## config.mk

```make
export PLATFORM = ihp-sg13g2
export DESIGN_NAME = cpu_trace_display
export DESIGN_NICKNAME = d
export VERILOG_FILES = /design/src/rtl/cpu_trace_pkg.sv /design/src/rtl/seg7_hex_decode.sv /design/src/rtl/cpu_trace_display.sv
export SDC_FILE = /design/constraint.sdc
export NUM_CORES = 1
export LEC_CHECK = 0
export BUFFER_PORTS_ARGS = -buffer_cell sg13g2_buf_2
export CAP_MARGIN = 10
export CORE_MARGIN = 17
export CORE_UTILIZATION = 60
export DETAILED_ROUTE_END_ITERATION = 10
export HOLD_SLACK_MARGIN = 0.08
export PLACE_DENSITY = 0.85
export RECOVER_POWER = 25
export SYNTH_ARGS = -nofsm -noshare
export SYNTH_HDL_FRONTEND = slang
export SYNTH_SLANG_ARGS = --single-unit
```

## constraint.sdc

```tcl
create_clock -name clk -period 5.8 [get_ports clk]
set_input_delay 0.58 -clock clk [delete_from_list [all_inputs] [get_ports clk]]
set_output_delay 0.58 -clock clk [all_outputs]
set_load 0.005 [all_outputs]
```

## src/rtl/cpu_trace_pkg.sv

```systemverilog
// cpu_trace_pkg: shared display constants, field selects and switch bit positions
package cpu_trace_pkg;
  localparam logic [7:0] SEG_BLANK = 8'hFF;
  localparam logic [7:0] SEG_DASH  = 8'hBF;
  typedef enum logic {SEL_PC = 1'b0, SEL_INSTR = 1'b1} field_sel_e;
  localparam int SW_SEL    = 0;
  localparam int SW_OFS_LO = 1;
  localparam int SW_OFS_HI = 3;
  localparam int SW_FREEZE = 15;
endpackage

```

## src/rtl/seg7_hex_decode.sv

```systemverilog
// seg7_hex_decode: 4-bit nibble to active-low g..a seven-segment pattern
module seg7_hex_decode (
  input  logic [3:0] nib_i,
  output logic [6:0] seg_o
);
  // hex glyph lookup, segments active-low
  always_comb begin
    seg_o = 7'h7F;
    case (nib_i)
      4'h0: seg_o = 7'h40;
      4'h1: seg_o = 7'h79;
      4'h2: seg_o = 7'h24;
      4'h3: seg_o = 7'h30;
      4'h4: seg_o = 7'h19;
      4'h5: seg_o = 7'h12;
      4'h6: seg_o = 7'h02;
      4'h7: seg_o = 7'h78;
      4'h8: seg_o = 7'h00;
      4'h9: seg_o = 7'h10;
      4'hA: seg_o = 7'h08;
      4'hB: seg_o = 7'h03;
      4'hC: seg_o = 7'h46;
      4'hD: seg_o = 7'h21;
      4'hE: seg_o = 7'h06;
      default: seg_o = 7'h0E;
    endcase
  end
endmodule

```

## src/rtl/cpu_trace_display.sv

```systemverilog
// cpu_trace_display: (PC, instr) history capture with scanned seven-segment readout
module cpu_trace_display
  import cpu_trace_pkg::*;
#(
  parameter int DEPTH    = 8,
  parameter int SCAN_DIV = 50000
) (
  input  logic        clk,
  input  logic        rst_n,
  input  logic        cpu_clk,
  input  logic [31:0] pc_in,
  input  logic [31:0] instr_in,
  input  logic [15:0] s,
  output logic [7:0]  an,
  output logic [7:0]  seg,
  output logic [4:0]  cap_count
);
  localparam int AW = $clog2(DEPTH);
  localparam int PW = SCAN_DIV > 1 ? $clog2(SCAN_DIV) : 1;
  logic [2:0]    sync_q;
  logic [AW-1:0] wr_ptr_q, wr_ptr_d, ofs, rd_idx;
  logic [4:0]    cap_count_q, cap_count_d;
  logic [PW-1:0] presc_q, presc_d;
  logic [2:0]    digit_q, digit_d;
  logic [7:0]    an_q, an_d, seg_q, seg_d;
  logic [63:0]   hist_q [DEPTH];
  logic [63:0]   rd_word;
  logic [31:0]   word;
  logic [6:0]    hex;
  logic          strobe, cap_en, dash, wrap;
  logic          unused_s;
  assign unused_s  = ^s[14:4];
  assign strobe    = sync_q[1] & ~sync_q[2];
  assign cap_en    = strobe & ~s[SW_FREEZE];
  assign wrap      = presc_q == PW'(SCAN_DIV - 1);
  assign ofs       = AW'(s[SW_OFS_HI:SW_OFS_LO]);
  assign rd_idx    = wr_ptr_q - AW'(1) - ofs;
  assign rd_word   = hist_q[rd_idx];
  assign word      = field_sel_e'(s[SW_SEL]) == SEL_INSTR ? rd_word[31:0] : rd_word[63:32];
  assign dash      = {2'b00, s[SW_OFS_HI:SW_OFS_LO]} >= cap_count_q;
  assign an        = an_q;
  assign seg       = seg_q;
  assign cap_count = cap_count_q;
  seg7_hex_decode u_dec (
    .nib_i (word[{digit_q, 2'b00} +: 4]),
    .seg_o (hex)
  );
  // next-state for capture pointers, scan counters and registered display
  always_comb begin
    wr_ptr_d    = cap_en ? wr_ptr_q + AW'(1) : wr_ptr_q;
    cap_count_d = (cap_en && cap_count_q != 5'(DEPTH)) ? cap_count_q + 5'd1 : cap_count_q;
    presc_d     = wrap ? '0 : presc_q + PW'(1);
    digit_d     = wrap ? digit_q + 3'd1 : digit_q;
    an_d        = ~(8'd1 << digit_q);
    seg_d       = {~(digit_q == 3'd0 && s[SW_FREEZE]), dash ? SEG_DASH[6:0] : hex};
  end
  // state registers; synchronizer resets high so a cpu_clk held high is not an edge
  always_ff @(posedge clk or negedge rst_n) begin
    if (!rst_n) begin
      sync_q      <= 3'b111;
      wr_ptr_q    <= '0;
      cap_count_q <= '0;
      presc_q     <= '0;
      digit_q     <= '0;
      an_q        <= SEG_BLANK;
      seg_q       <= SEG_BLANK;
    end else begin
      sync_q      <= {sync_q[1:0], cpu_clk};
      wr_ptr_q    <= wr_ptr_d;
      cap_count_q <= cap_count_d;
      presc_q     <= presc_d;
      digit_q     <= digit_d;
      an_q        <= an_d;
      seg_q       <= seg_d;
    end
  end
  // history write port; contents need no reset
  always_ff @(posedge clk) begin
    if (cap_en) hist_q[wr_ptr_q] <= {pc_in, instr_in};
  end
endmodule

```

# ---- Word level (Yosys, flattened, before mapping)
# Memory sizes are Yosys's and may differ from the RTL's.
# Cells that the tools add are included.
dict set report classes {
  eq_ne 2
  reduce_logical 3
  order_cmp 1
  muxes 5
  shift 2
  add_sub_neg 6
  bitwise 6
}
# op count
set op_table {}
lappend op_table {{$mux W32} 1}
lappend op_table {{$shiftx A32 B6 Y4} 1}
lappend op_table {{$add A16 B1 Y16 const B} 1}
lappend op_table {{$eq A16 B16 Y1 const B} 1}
lappend op_table {{$mux W16} 1}
lappend op_table {{$not A8 Y8} 1}
lappend op_table {{$shl A1 B3 Y8 const A} 1}
lappend op_table {{$mux W7} 1}
lappend op_table {{$add A3 B1 Y3 const B} 2}
lappend op_table {{$add A5 B1 Y5 const B} 1}
lappend op_table {{$ge A3 B5 Y1} 1}
lappend op_table {{$ne A5 B4 Y1 const B} 1}
lappend op_table {{$logic_not A3 Y1} 1}
lappend op_table {{$not A1 Y1} 3}
lappend op_table {{$sub A3 B1 Y3 const B} 1}
lappend op_table {{$sub A3 B3 Y3} 1}
lappend op_table {{$and A1 B1 Y1} 2}
lappend op_table {{$logic_and A1 B1 Y1} 2}
lappend op_table {{$mux W1} 2}
dict set report word_totals {
  mem_bits_rw 512
  register_bits 46
  in_bits 83
  output_inout_bits 21
  elab_cells 34
  rom_bits 112
  n_memories 2
}
# name depth width rd rd_ports_with_merged_regs wr line
set mem_list {}
lappend mem_list {hist_q 8 64 1 0 1 cpu_trace_display.sv:26} ;# logic [63:0] hist_q [DEPTH];
lappend mem_list {{(no name shown)} 16 7 1 0 0 seg7_hex_decode.sv:9} ;# case (nib_i)

# ---- Depth between registers and ports, before layout
# Gate-level depths: netlist (run 1).
# An unclocked memory read counts as a cell.
dict set report depth {
  word_depth 7
  depth_mapped 19
}

# ---- Cells and area by module
# Synthesis (run 1) repeated with hierarchy kept, for this count alone.
dict set report unflattened {
  hier_cells 2062
  hier_area_um2 48529.3
}
# mod cells_per_inst seq_area_each_um2 n_inst area_per_inst_um2
set modules_own_cells {}
lappend modules_own_cells {cpu_trace_display 2024 27335.8 1 48081.2}
lappend modules_own_cells {seg7_hex_decode 38 0.0 1 448.1}

# ---- Worst setup path before layout (run 1)
# OpenSTA, ideal clock, no wires.
dict set report synth_timing {
  path_kind {input-to-reg}
  from {input port s[1]}
  to {register seg_q[1], in the netlist seg[1]}
  setup_ns 0.138
  n_path_buf 7
  t_required_ns 5.662
  arrival_time_ns 2.390
  path_slack_ns 3.272
  path_stages 16
  cell_sequence {buf_8 -> nand2b_2 -> buf_8 -> a21oi_2 -> xnor2_1 -> buf_8 -> buf_16 -> buf_16 -> buf_16 -> mux4_1 -> a221oi_1 -> nand4_1 -> o21ai_1 -> buf_8 -> mux2_1 -> a221oi_1}
}
dict set report synth_via {
  elab_chain_len 6
}
# item line
set synth_lines {}
lappend synth_lines {{start: declaration} cpu_trace_display.sv:13} ;# input logic [15:0] s,
lappend synth_lines {{$sub A3 B3 Y3} cpu_trace_display.sv:37} ;# assign rd_idx = wr_ptr_q - AW'(1) - ofs;
lappend synth_lines {{$mem_v2 Z8 W64} -}
lappend synth_lines {{$mux W32} cpu_trace_display.sv:39} ;# assign word = field_sel_e'(s[SW_SEL]) == SEL_INSTR ? rd_word[31:0] : rd_word[63:32];
lappend synth_lines {{$shiftx A32 B6 Y4} cpu_trace_display.sv:45} ;# .nib_i (word[{digit_q, 2'b00} +: 4]),
lappend synth_lines {{$mem_v2 Z16 W7} -}
lappend synth_lines {{$mux W7 (*)} cpu_trace_display.sv:55} ;# seg_d = {~(digit_q == 3'd0 && s[SW_FREEZE]), dash ? SEG_DASH[6:0] : hex};
lappend synth_lines {{end signal: assignment} cpu_trace_display.sv:74} ;# seg_q <= seg_d;
lappend synth_lines {{end: declaration} cpu_trace_display.sv:25} ;# logic [7:0] an_q, an_d, seg_q, seg_d;
# Every way passes the cells marked *; elsewhere a longest branch is shown, timed or not.
# A chain may end at the register's enable or synchronous reset.

# ---- Final worst setup path (run 1)
dict set report layout_timing {
  from {input port s[1]}
  to {register seg_q[4], in the netlist seg[4]}
}
# Same word-level chain as after synthesis.

==> metrics, run 1 <==
status=finished with violations; violated checks=max-fanout violations; library cells used by synthesis=37; flop-to-flop setup slack=1970 ps; Post-Syn Area=48750 µm²; gpl congestion=0.4847; CTS HTree Levels=4; vias in the first global route=18680; synthesized instance count=2128; CP Capture Type=register; Antenna diodes=0; FF+latch count, synth=558; Max Buffers Root-to-Sink=3; clock sinks=558; routed vias/inst=6.397; Finish-stage setup viols=0; clk root buf=buf_16; number of max-cap violations=0; Setup TNS Final=0 ps; TritonCTS Buffers=87; RSZ-0062 raised after global routing=no; finished layout cell area=56420 µm²; DP Wirelength=69.95 mm; largest net degree at the start of global routing=17; max-fanout violation count=1; CTS tree=done; initial core utilization=61.23%; layout cell share with drive strength beyond 1=6.272%; Final Max Tran Viols=0; first-pass GRT wire length=145.0 mm; area post-placement=52050 µm²; worst vdd ir=3.603 mV; worst skew pair latency=330 ps; Worst Path Arrival=4030 ps; crit path launch=s[1]; f_max=0.2596 GHz; die span in y=319.0 µm; Syn Area/Cell=22.91 µm²; Layout fillers=3191; vias=17850; Final #Nets=2864; dpl cells=2692; DRC violations left=0; die area=101800 µm²; Post-CTS Resized=0; gr usage total=12.22%; post-CTS setup buffer count=0; total wire length=95.93 mm; Worst-path clk slew=20 ps; pwr/cell area=273.3 nW/µm²; Hold Buf Count CTS=0; DRT iter0 DRCs=1147; hold path start=sync_q[0]$_DFF_PN1_; # Taps=0; worst endpoint required time=5980 ps; share of the synthesized area in the top cell type=56.07%; Clock Skew=9.840 ps; Ports=104; crit path max fanout=8; # rows=74; dominant cells by area after synthesis=dfrbpq_1, mux2_1, mux4_1; crit path time final=3852 ps; slew margin rel.=63.88%; Routed Antenna Nets=0; Hold WC Path Type=register to register; area grow syn2layout=15.72%; final std cells w/o fill=2790; Worst Setup Start Kind=input port; CORE AREA=79620 µm²; initial antenna violation count=0; DRT Pass-1 Iters=4; Lkg Pwr=1880 nW; Slew @ Worst Pin=905.8 ps; critical path type=input port to register; Most used DFF post-synth=dfrbpq_1; wire length per cell=34.38 µm; sequential-to-total area share from yosys stat=56.07%; r2r startpoint=wr_ptr_q[1]$_DFFE_PN0P_; GRT Residual Overflow=0; Die Wd=319.0 µm; I/O Buffers=92; Synthesis Warnings=1; area leader, netlist=dfrbpq_1; Fin. Hold Viols=0; Final period util=66.42%; Tot Pwr=15.42 mW
==> synth_stat cells (18+ instances only) <==
library cell	count
mux2_1	573
nand4_1	18
nor3_1	121
inv_1	60
buf_8	30
nand2_1	129
nor4_1	25
mux4_1	51
xnor2_1	22
o21ai_1	67
dfrbpq_1	558
buf_2	28
nor2_1	84
buf_4	21
buf_1	149
nand3_1	49
==> report_power, final <==
part / internal (mW) / switching (mW)
Combinational: 2.07 / 1.98
Sequential: 7.26 / 0.517
Clock: 2.43 / 1.17
==> cells by family after synthesis <==
| kind of cell | Yosys count | share of synthesized area, % |
|---|---|---|
| DFF | 558 | 56.07 |
| xor gates and xnor gates | 34 | 1.012 |
| muxes | 624 | 25.31 |
| and+or+nand+nor | 497 | 8.951 |
| AOI/OAI and AO/OA | 118 | 2.485 |
| buffers and inverters | 296 | 6.152 |
| other | 1 | 0.01489 |
==> registers in the layout, indices dropped and copies added, names as in the netlist <==
register	cells
presc_q	16
sync_q	3
seg	8
wr_ptr_q	3
digit_q	3
cap_count	5
an	8
hist_q	512
==> worst max-delay path: stages <==
cell,delay [ps]
buf_2,100
nand2b_2,190
a21oi_2,120
xor2_1,310
buf_1,250
buf_1,230
buf_1,300
buf_1,260
mux2_1,220
or4_1,160
a21oi_1,130
o21ai_1,180
a22oi_1,350
buf_1,240
or2_1,150
a21oi_1,90
nor3_1,140
==> final cells by class <==
type,count,area (µm²),area share [%]
sequential,558,27340,48.45
multi-input combinational,1273,18410,32.63
tie,512,3716,6.586
clock inverter,1,7.258,0.01286
inverter,61,333.9,0.5918
timing repair buffer,288,2215,3.927
clock buffer,97,4400,7.799
==> final timing paths <==
kind / end / cells past startpoint
max: seg[4]$_DFF_PN1_ / 17
min: sync_q[1]$_DFF_PN1_ / 0
max reg2reg: seg[4]$_DFF_PN1_ / 17
min reg2reg: sync_q[1]$_DFF_PN1_ / 0
max in group asynchronous: cap_count[1]$_DFFE_PN0P_ / 5
min in group asynchronous: presc_q[14]$_DFF_PN0_ / 1
==> through the flow <==
step | hold WS [ps] | setup WS, ps | util [%]
after floorplan | 183.6 | 3272 | -
after global placement | 189.1 | 1939 | 65.38
after detailed placement | 186.2 | 1760 | 65.38
after CTS | 195.1 | 2121 | 70.91
after global routing | 205.6 | 1834 | 70.86
final | 199.9 | 1948 | 70.86
==> routing by layer <==
layer | vias to the layer above | GRT usage (%) | routed length (µm)
Metal2 | 8437 | 30.49 | 49500
Metal5 | - | 0 | 180
Metal3 | 630 | 18.95 | 41660
Metal4 | 22 | 0.6469 | 4597
Metal1 | 8760 | - | -
==> placed cells by master (no fill, tap or decap), drive strengths merged <==
cell type	instances
nand2	129
and3	2
dfrbpq	558
a22oi	9
o21ai	67
a221oi	16
buf	385
xor2	12
mux2	573
nor4	27
nand2b	18
nand3	49
tiehi	512
and4	8
a21oi	20
xnor2	22
or2	7
mux4	51
a21o	6
nor2b	4
and2	11
nor3	121
nand3b	8
or4	8
nand4	18
nor2	85
or3	2
inv	62
No activity file was read; power rests on OpenSTA's default activity.
==> run 2, diff against run 1 <==
- ABC_AREA: default -> 1
- clock period: 5.8 -> 3.6 ns (I/O delays scaled with it)
==> metrics, run 2 <==
Final Max Tran Viols=0; max FFs per register=512; CORE AREA=83560 µm²; # rows=76; f_max=0.3274 GHz; number of max-cap violations=0; total wire length=103.2 mm; Syn Area/Cell=16.09 µm²; Lkg Pwr=1904 nW; library cells used by synthesis=32; Slew @ Worst Pin=819.9 ps; Fin. Hold Viols=0; dominant cells by area after synthesis=dfrbpq_1, o21ai_1, nand2_1; vias in the first global route=22760; initial core utilization=60.96%; Clock Skew=6.106 ps; share of the synthesized area in the top cell type=53.66%; Final #Nets=4058; routed vias/inst=5.854; Worst Setup Start Kind=register; post-CTS setup buffer count=0; worst vdd ir=18.47 mV; Ports=104; crit path time final=3054 ps; worst endpoint required time=3810 ps; clk root buf=buf_16; largest registers=hist_q (512), presc_q (16); wire length per cell=25.90 µm; pre-CTS setup slack=455.6 ps; count leader, synth=nand2_1; status=finished with violations; first-pass GRT wire length=158.2 mm; vias=23320; pwr/cell area=442.8 nW/µm²; slew margin rel.=67.30%; sequential-to-total area share from yosys stat=53.66%; CP Capture Type=register; multi-input logic area=19430 µm²; gr usage total=12.40%; DRT iter0 DRCs=1520; Post-Syn Area=50940 µm²; Most flops, register=hist_q; CTS HTree Levels=4; TritonCTS Buffers=87; CTS tree=done; DRC violations left=0; area leader, netlist=dfrbpq_1; Most used DFF post-synth=dfrbpq_1; # Taps=0; worst skew pair latency=330 ps; Routed Antenna Nets=0; Setup TNS Final=0 ps; FF+latch count, synth=558; gpl congestion=0.4721; Finish-stage setup viols=0; commonest cells after routing, fill and taps aside=nand2_1, dfrbpq_1, o21ai_1, tiehi, nand3_1; Hold WC Path Type=input port to register; Final period util=84.84%; storage element area=27340 µm²; initial antenna violation count=0; critical path type=register to register; area grow syn2layout=16.25%; I/O Buffers=92; layout cell share with drive strength beyond 1=7.204%; GRT Residual Overflow=0; die span in y=325.4 µm; Hold Buf Count CTS=0; die area=105900 µm²; Antenna diodes=0; violated checks=max-fanout violations; commonest non-fill, non-tap cell in the layout=nand2_1; DRT Pass-1 Iters=5; clock sinks=558; crit path max fanout=8; Worst-path clk slew=30 ps; Synthesis Warnings=1; top post-synthesis cells by count=nand2_1, dfrbpq_1, o21ai_1, nand3_1, nand2b_1; largest net degree at the start of global routing=17; synthesized instance count=3165; Max Buffers Root-to-Sink=3; Tot Pwr=26.22 mW; DP Wirelength=74.93 mm; Post-CTS Resized=0; RSZ-0062 raised after global routing=no; Die Wd=325.4 µm; Layout fillers=3787; max-fanout violation count=1; Worst Path Arrival=3260 ps; setup ws final=545.8 ps
## run 2: path summary, 6_finish.rpt
check	start	endpoint	slack (ps)	depth (start not counted)
max in group asynchronous	rst_n	presc_q[9]$_DFF_PN0_	2670	4
max	wr_ptr_q[2]$_DFFE_PN0P_	seg[0]$_DFF_PN1_	550	19
min	cpu_clk	sync_q[0]$_DFF_PN1_	150	2
min in group asynchronous	rst_n	an[3]$_DFF_PN1_	300	1
min reg2reg	sync_q[0]$_DFF_PN1_	sync_q[1]$_DFF_PN1_	190	0
max reg2reg	wr_ptr_q[2]$_DFFE_PN0P_	seg[0]$_DFF_PN1_	550	19
## run 2: cell type report
type,instances,share of cell area (%)
Clock inverter,1,0.01226
Multi-Input combinational cell,2218,32.82
Tie cell,512,6.275
Timing Repair Buffer,443,5.819
Inverter,155,1.486
Sequential cell,558,46.16
Clock buffer,97,7.430
## run 2: power by group
part           internal (mW)  switching (mW)
clock network           3.91            1.90
registers               11.7           0.791
logic                   3.24            4.69
total                   18.8            7.38
## run 2: worst max-delay path, cell delays in order, from the launching register on
cell and delay, ps:
dfrbpq_1 240, xor2_1 200, inv_2 70, xnor2_1 630, buf_4 340, buf_2 160, buf_1 180, nand2b_1 80
nand3_1 60, nand3_1 130, nand3_1 80, nand2_1 140, nand2_1 60, nand3_1 100, nor2b_2 70, nor2_2 70
nor2_2 90, nand2_1 90, a21oi_1 100, nor2_1 50
## run 2: per-stage QoR
step                      utilization (%)  std cells  hold WS [ps]  cell area (µm²)
after global placement              65.67       3886         187.7            54870
after floorplan                         -       3676         183.6            54650
after CTS                           70.94       3984         106.5            59280
after global routing                70.86       3984         93.04            59220
after detailed placement            65.67       3886         189.8            54870
final                               70.86       3984         153.0            59220
## run 2: kinds of logic (layout without fill, tap and decap cells)
| logic type | Yosys count | in the layout | share of synthesized area, % |
|---|---|---|---|
| DFF | 558 | 558 | 53.66 |
| buffers and inverters | 388 | 696 | 8.146 |
| AOI/OAI and AO/OA | 575 | 575 | 10.39 |
| other | 1 | 512 | 0.01425 |
| xor gates and xnor gates | 22 | 22 | 0.6269 |
| and+or+nand+nor | 1621 | 1621 | 27.16 |
## run 2: metal layers
layer | track usage (%) | wire length, µm | part of all wire (%)
Metal2 | 30.77 | 53080 | 51
Metal3 | 19.72 | 45370 | 44
Metal4 | 0.2765 | 4727 | 4.6
Metal5 | 0 | 17 | 0.016
==> run 3, diff against run 2 <==
- ABC_AREA: 1 -> 0
- CORE_UTILIZATION: 60 -> 55
- PLACE_DENSITY: 0.85 -> 0.82
- clock period: 3.6 -> 2.75 ns (I/O delays scaled with it)
==> metrics, run 3 (same netlist as run 1, synthesis figures left out) <==
Routed Antenna Nets=0; # Taps=0; Lkg Pwr=2319 nW; Worst-path clk slew=20 ps; Die Wd=331.7 µm; gr usage total=11.40%; largest registers=hist_q (512), presc_q (16); status=finished with violations; max-fanout violation count=1; total wire length=96.81 mm; vias in the first global route=18950; Fin. Hold Viols=0; DRC violations left=0; first-pass GRT wire length=145.6 mm; largest net degree at the start of global routing=17; Max Buffers Root-to-Sink=3; WL Metal2=49.81 mm; FF-to-FF path depth=13; crit path max fanout=8; violated checks=max-fanout violations; Metal4 wire length=4.177 mm; routed vias/inst=6.314; f_max=0.3840 GHz; commonest non-fill, non-tap cell in the layout=mux2_1; Final Max Tran Viols=0; Hold WC Path Type=input port to register; CTS HTree Levels=4; vias=18070; Final #Nets=2936; Worst Hold Path EP=hist_q[4][37]$_DFFE_PP_; Metal3 routed WL=42.77 mm; slew margin rel.=75.61%; r2r startpoint=wr_ptr_q[0]$_DFFE_PN0P_; commonest cells after routing, fill and taps aside=mux2_1, dfrbpq_1, tiehi, buf_1, nand2_1; initial antenna violation count=0; clk root buf=buf_16; worst skew pair latency=340 ps; DP Wirelength=71.95 mm; CP Capture Type=register; CORE AREA=87600 µm²; initial core utilization=55.65%; number of max-cap violations=0; hold path start=pc_in[5]; gpl congestion=0.5114; clock sinks=558; Worst Setup Start Kind=register; dpl cells=2757; worst vdd ir=9.068 mV; Ports=104; area grow syn2layout=17.90%; Antenna diodes=0; CTS tree=done; DRT Pass-1 Iters=5; area post-placement=53030 µm²; layout cell share with drive strength beyond 1=9.015%; die area=110000 µm²; flop-to-flop setup slack=150 ps; Setup TNS Final=0 ps; reg2reg end=seg[0]$_DFF_PN1_; die span in y=331.7 µm; Most flops, register=hist_q; RSZ-0062 raised after global routing=no; wire length per cell=33.83 µm; pwr/cell area=576.8 nW/µm²; Hold Path Stages=3; Slew @ Worst Pin=611.7 ps; final std cells w/o fill=2862; critical path type=register to register; TritonCTS Buffers=87; worst endpoint required time=2930 ps; Worst Path Arrival=2790 ps; DRT iter0 DRCs=1144; I/O Buffers=92; Finish-stage setup viols=0; finished layout cell area=57480 µm²; Clock Skew=8.420 ps; crit path time final=2604 ps; Final period util=94.70%; max FFs per register=512; GRT Residual Overflow=0; # rows=78
[run 3: cell count changes in the layout (fill, tap and decap cells not counted), moves of 43 or more]
cell      change
buf_1       -140
inv_1        -85
mux2_1      +573
mux4_1       +51
nand2_1     -474
nand2b_1    -418
nand3_1     -395
nor2_1       +43
nor3_1      +108
o21ai_1     -463
[run 3: cell type report]
class,count,area (µm²)
repair buffers,360,3270
multi-input cells,1273,18410
clock buffers,97,4400
clock inverters,1,7.258
inverters,61,333.9
tie cells,512,3716
fillers,3834,30130
flip-flops and latches,558,27340
[run 3: repair_timing]
item	CTS	global route
setup buffers	0	4
endpoints found under the setup margin	0	5
resized for setup	0	1
hold buffers	2	1
hold endpoints to repair	2	1
[run 3: worst max-delay path, cell delays in order (launching register included)]
cell      delay [ps]
dfrbpq_1         240
xor2_1           200
buf_4            190
buf_8            120
buf_2            180
nor3_1            70
or4_1            180
a221oi_1         340
a221oi_1         150
and4_1           170
a21o_1           200
nor2_1           140
o21ai_1          110
a221oi_1         160
[run 3: metal layers]
layer | part of all wire, % | track usage [%] | vias to the layer above
Metal5 | 0.051 | 0 | -
Metal4 | 4.3 | 0.4029 | 13
Metal3 | 44 | 18.15 | 574
Metal2 | 51 | 28.08 | 8559
Metal1 | - | - | 8924
[run 3: where the power goes]
group / total (mW) / switching, mW / internal [mW]
sequential: 16.4 / 1.09 / 15.3
combinational: 9.15 / 4.26 / 4.89
clock: 7.61 / 2.50 / 5.12
total: 33.2 / 7.84 / 25.3
[run 3: through the flow]
stage | power, mW | worst slack [ps] | util, % | hold WS (ps)
floorplan | 23.47 | 527.0 | - | 183.6
global placement | 24.93 | 74.42 | 60.54 | 189.3
detailed placement | 25.33 | 0.8253 | 60.54 | 189.7
CTS | 33.00 | 71.13 | 65.61 | 89.90
global route | 34.31 | 16.81 | 65.61 | 109.6
finish | 33.15 | 145.7 | 65.61 | 162.3
[run 3: how the worst max path moves through the flow]
stage / start / end / slack, ps / cells past startpoint
after global routing: wr_ptr_q[2]$_DFFE_PN0P_ / seg[0]$_DFF_PN1_ / 20 / 13
final: wr_ptr_q[0]$_DFFE_PN0P_ / seg[0]$_DFF_PN1_ / 150 / 13
after detailed placement: s[1] / seg[1]$_DFF_PN1_ / 0.8 / 14
after floorplan: s[1] / seg[1]$_DFF_PN1_ / 530 / 16
after global placement: s[2] / seg[1]$_DFF_PN1_ / 70 / 13
after CTS: wr_ptr_q[2]$_DFFE_PN0P_ / seg[1]$_DFF_PN1_ / 70 / 11
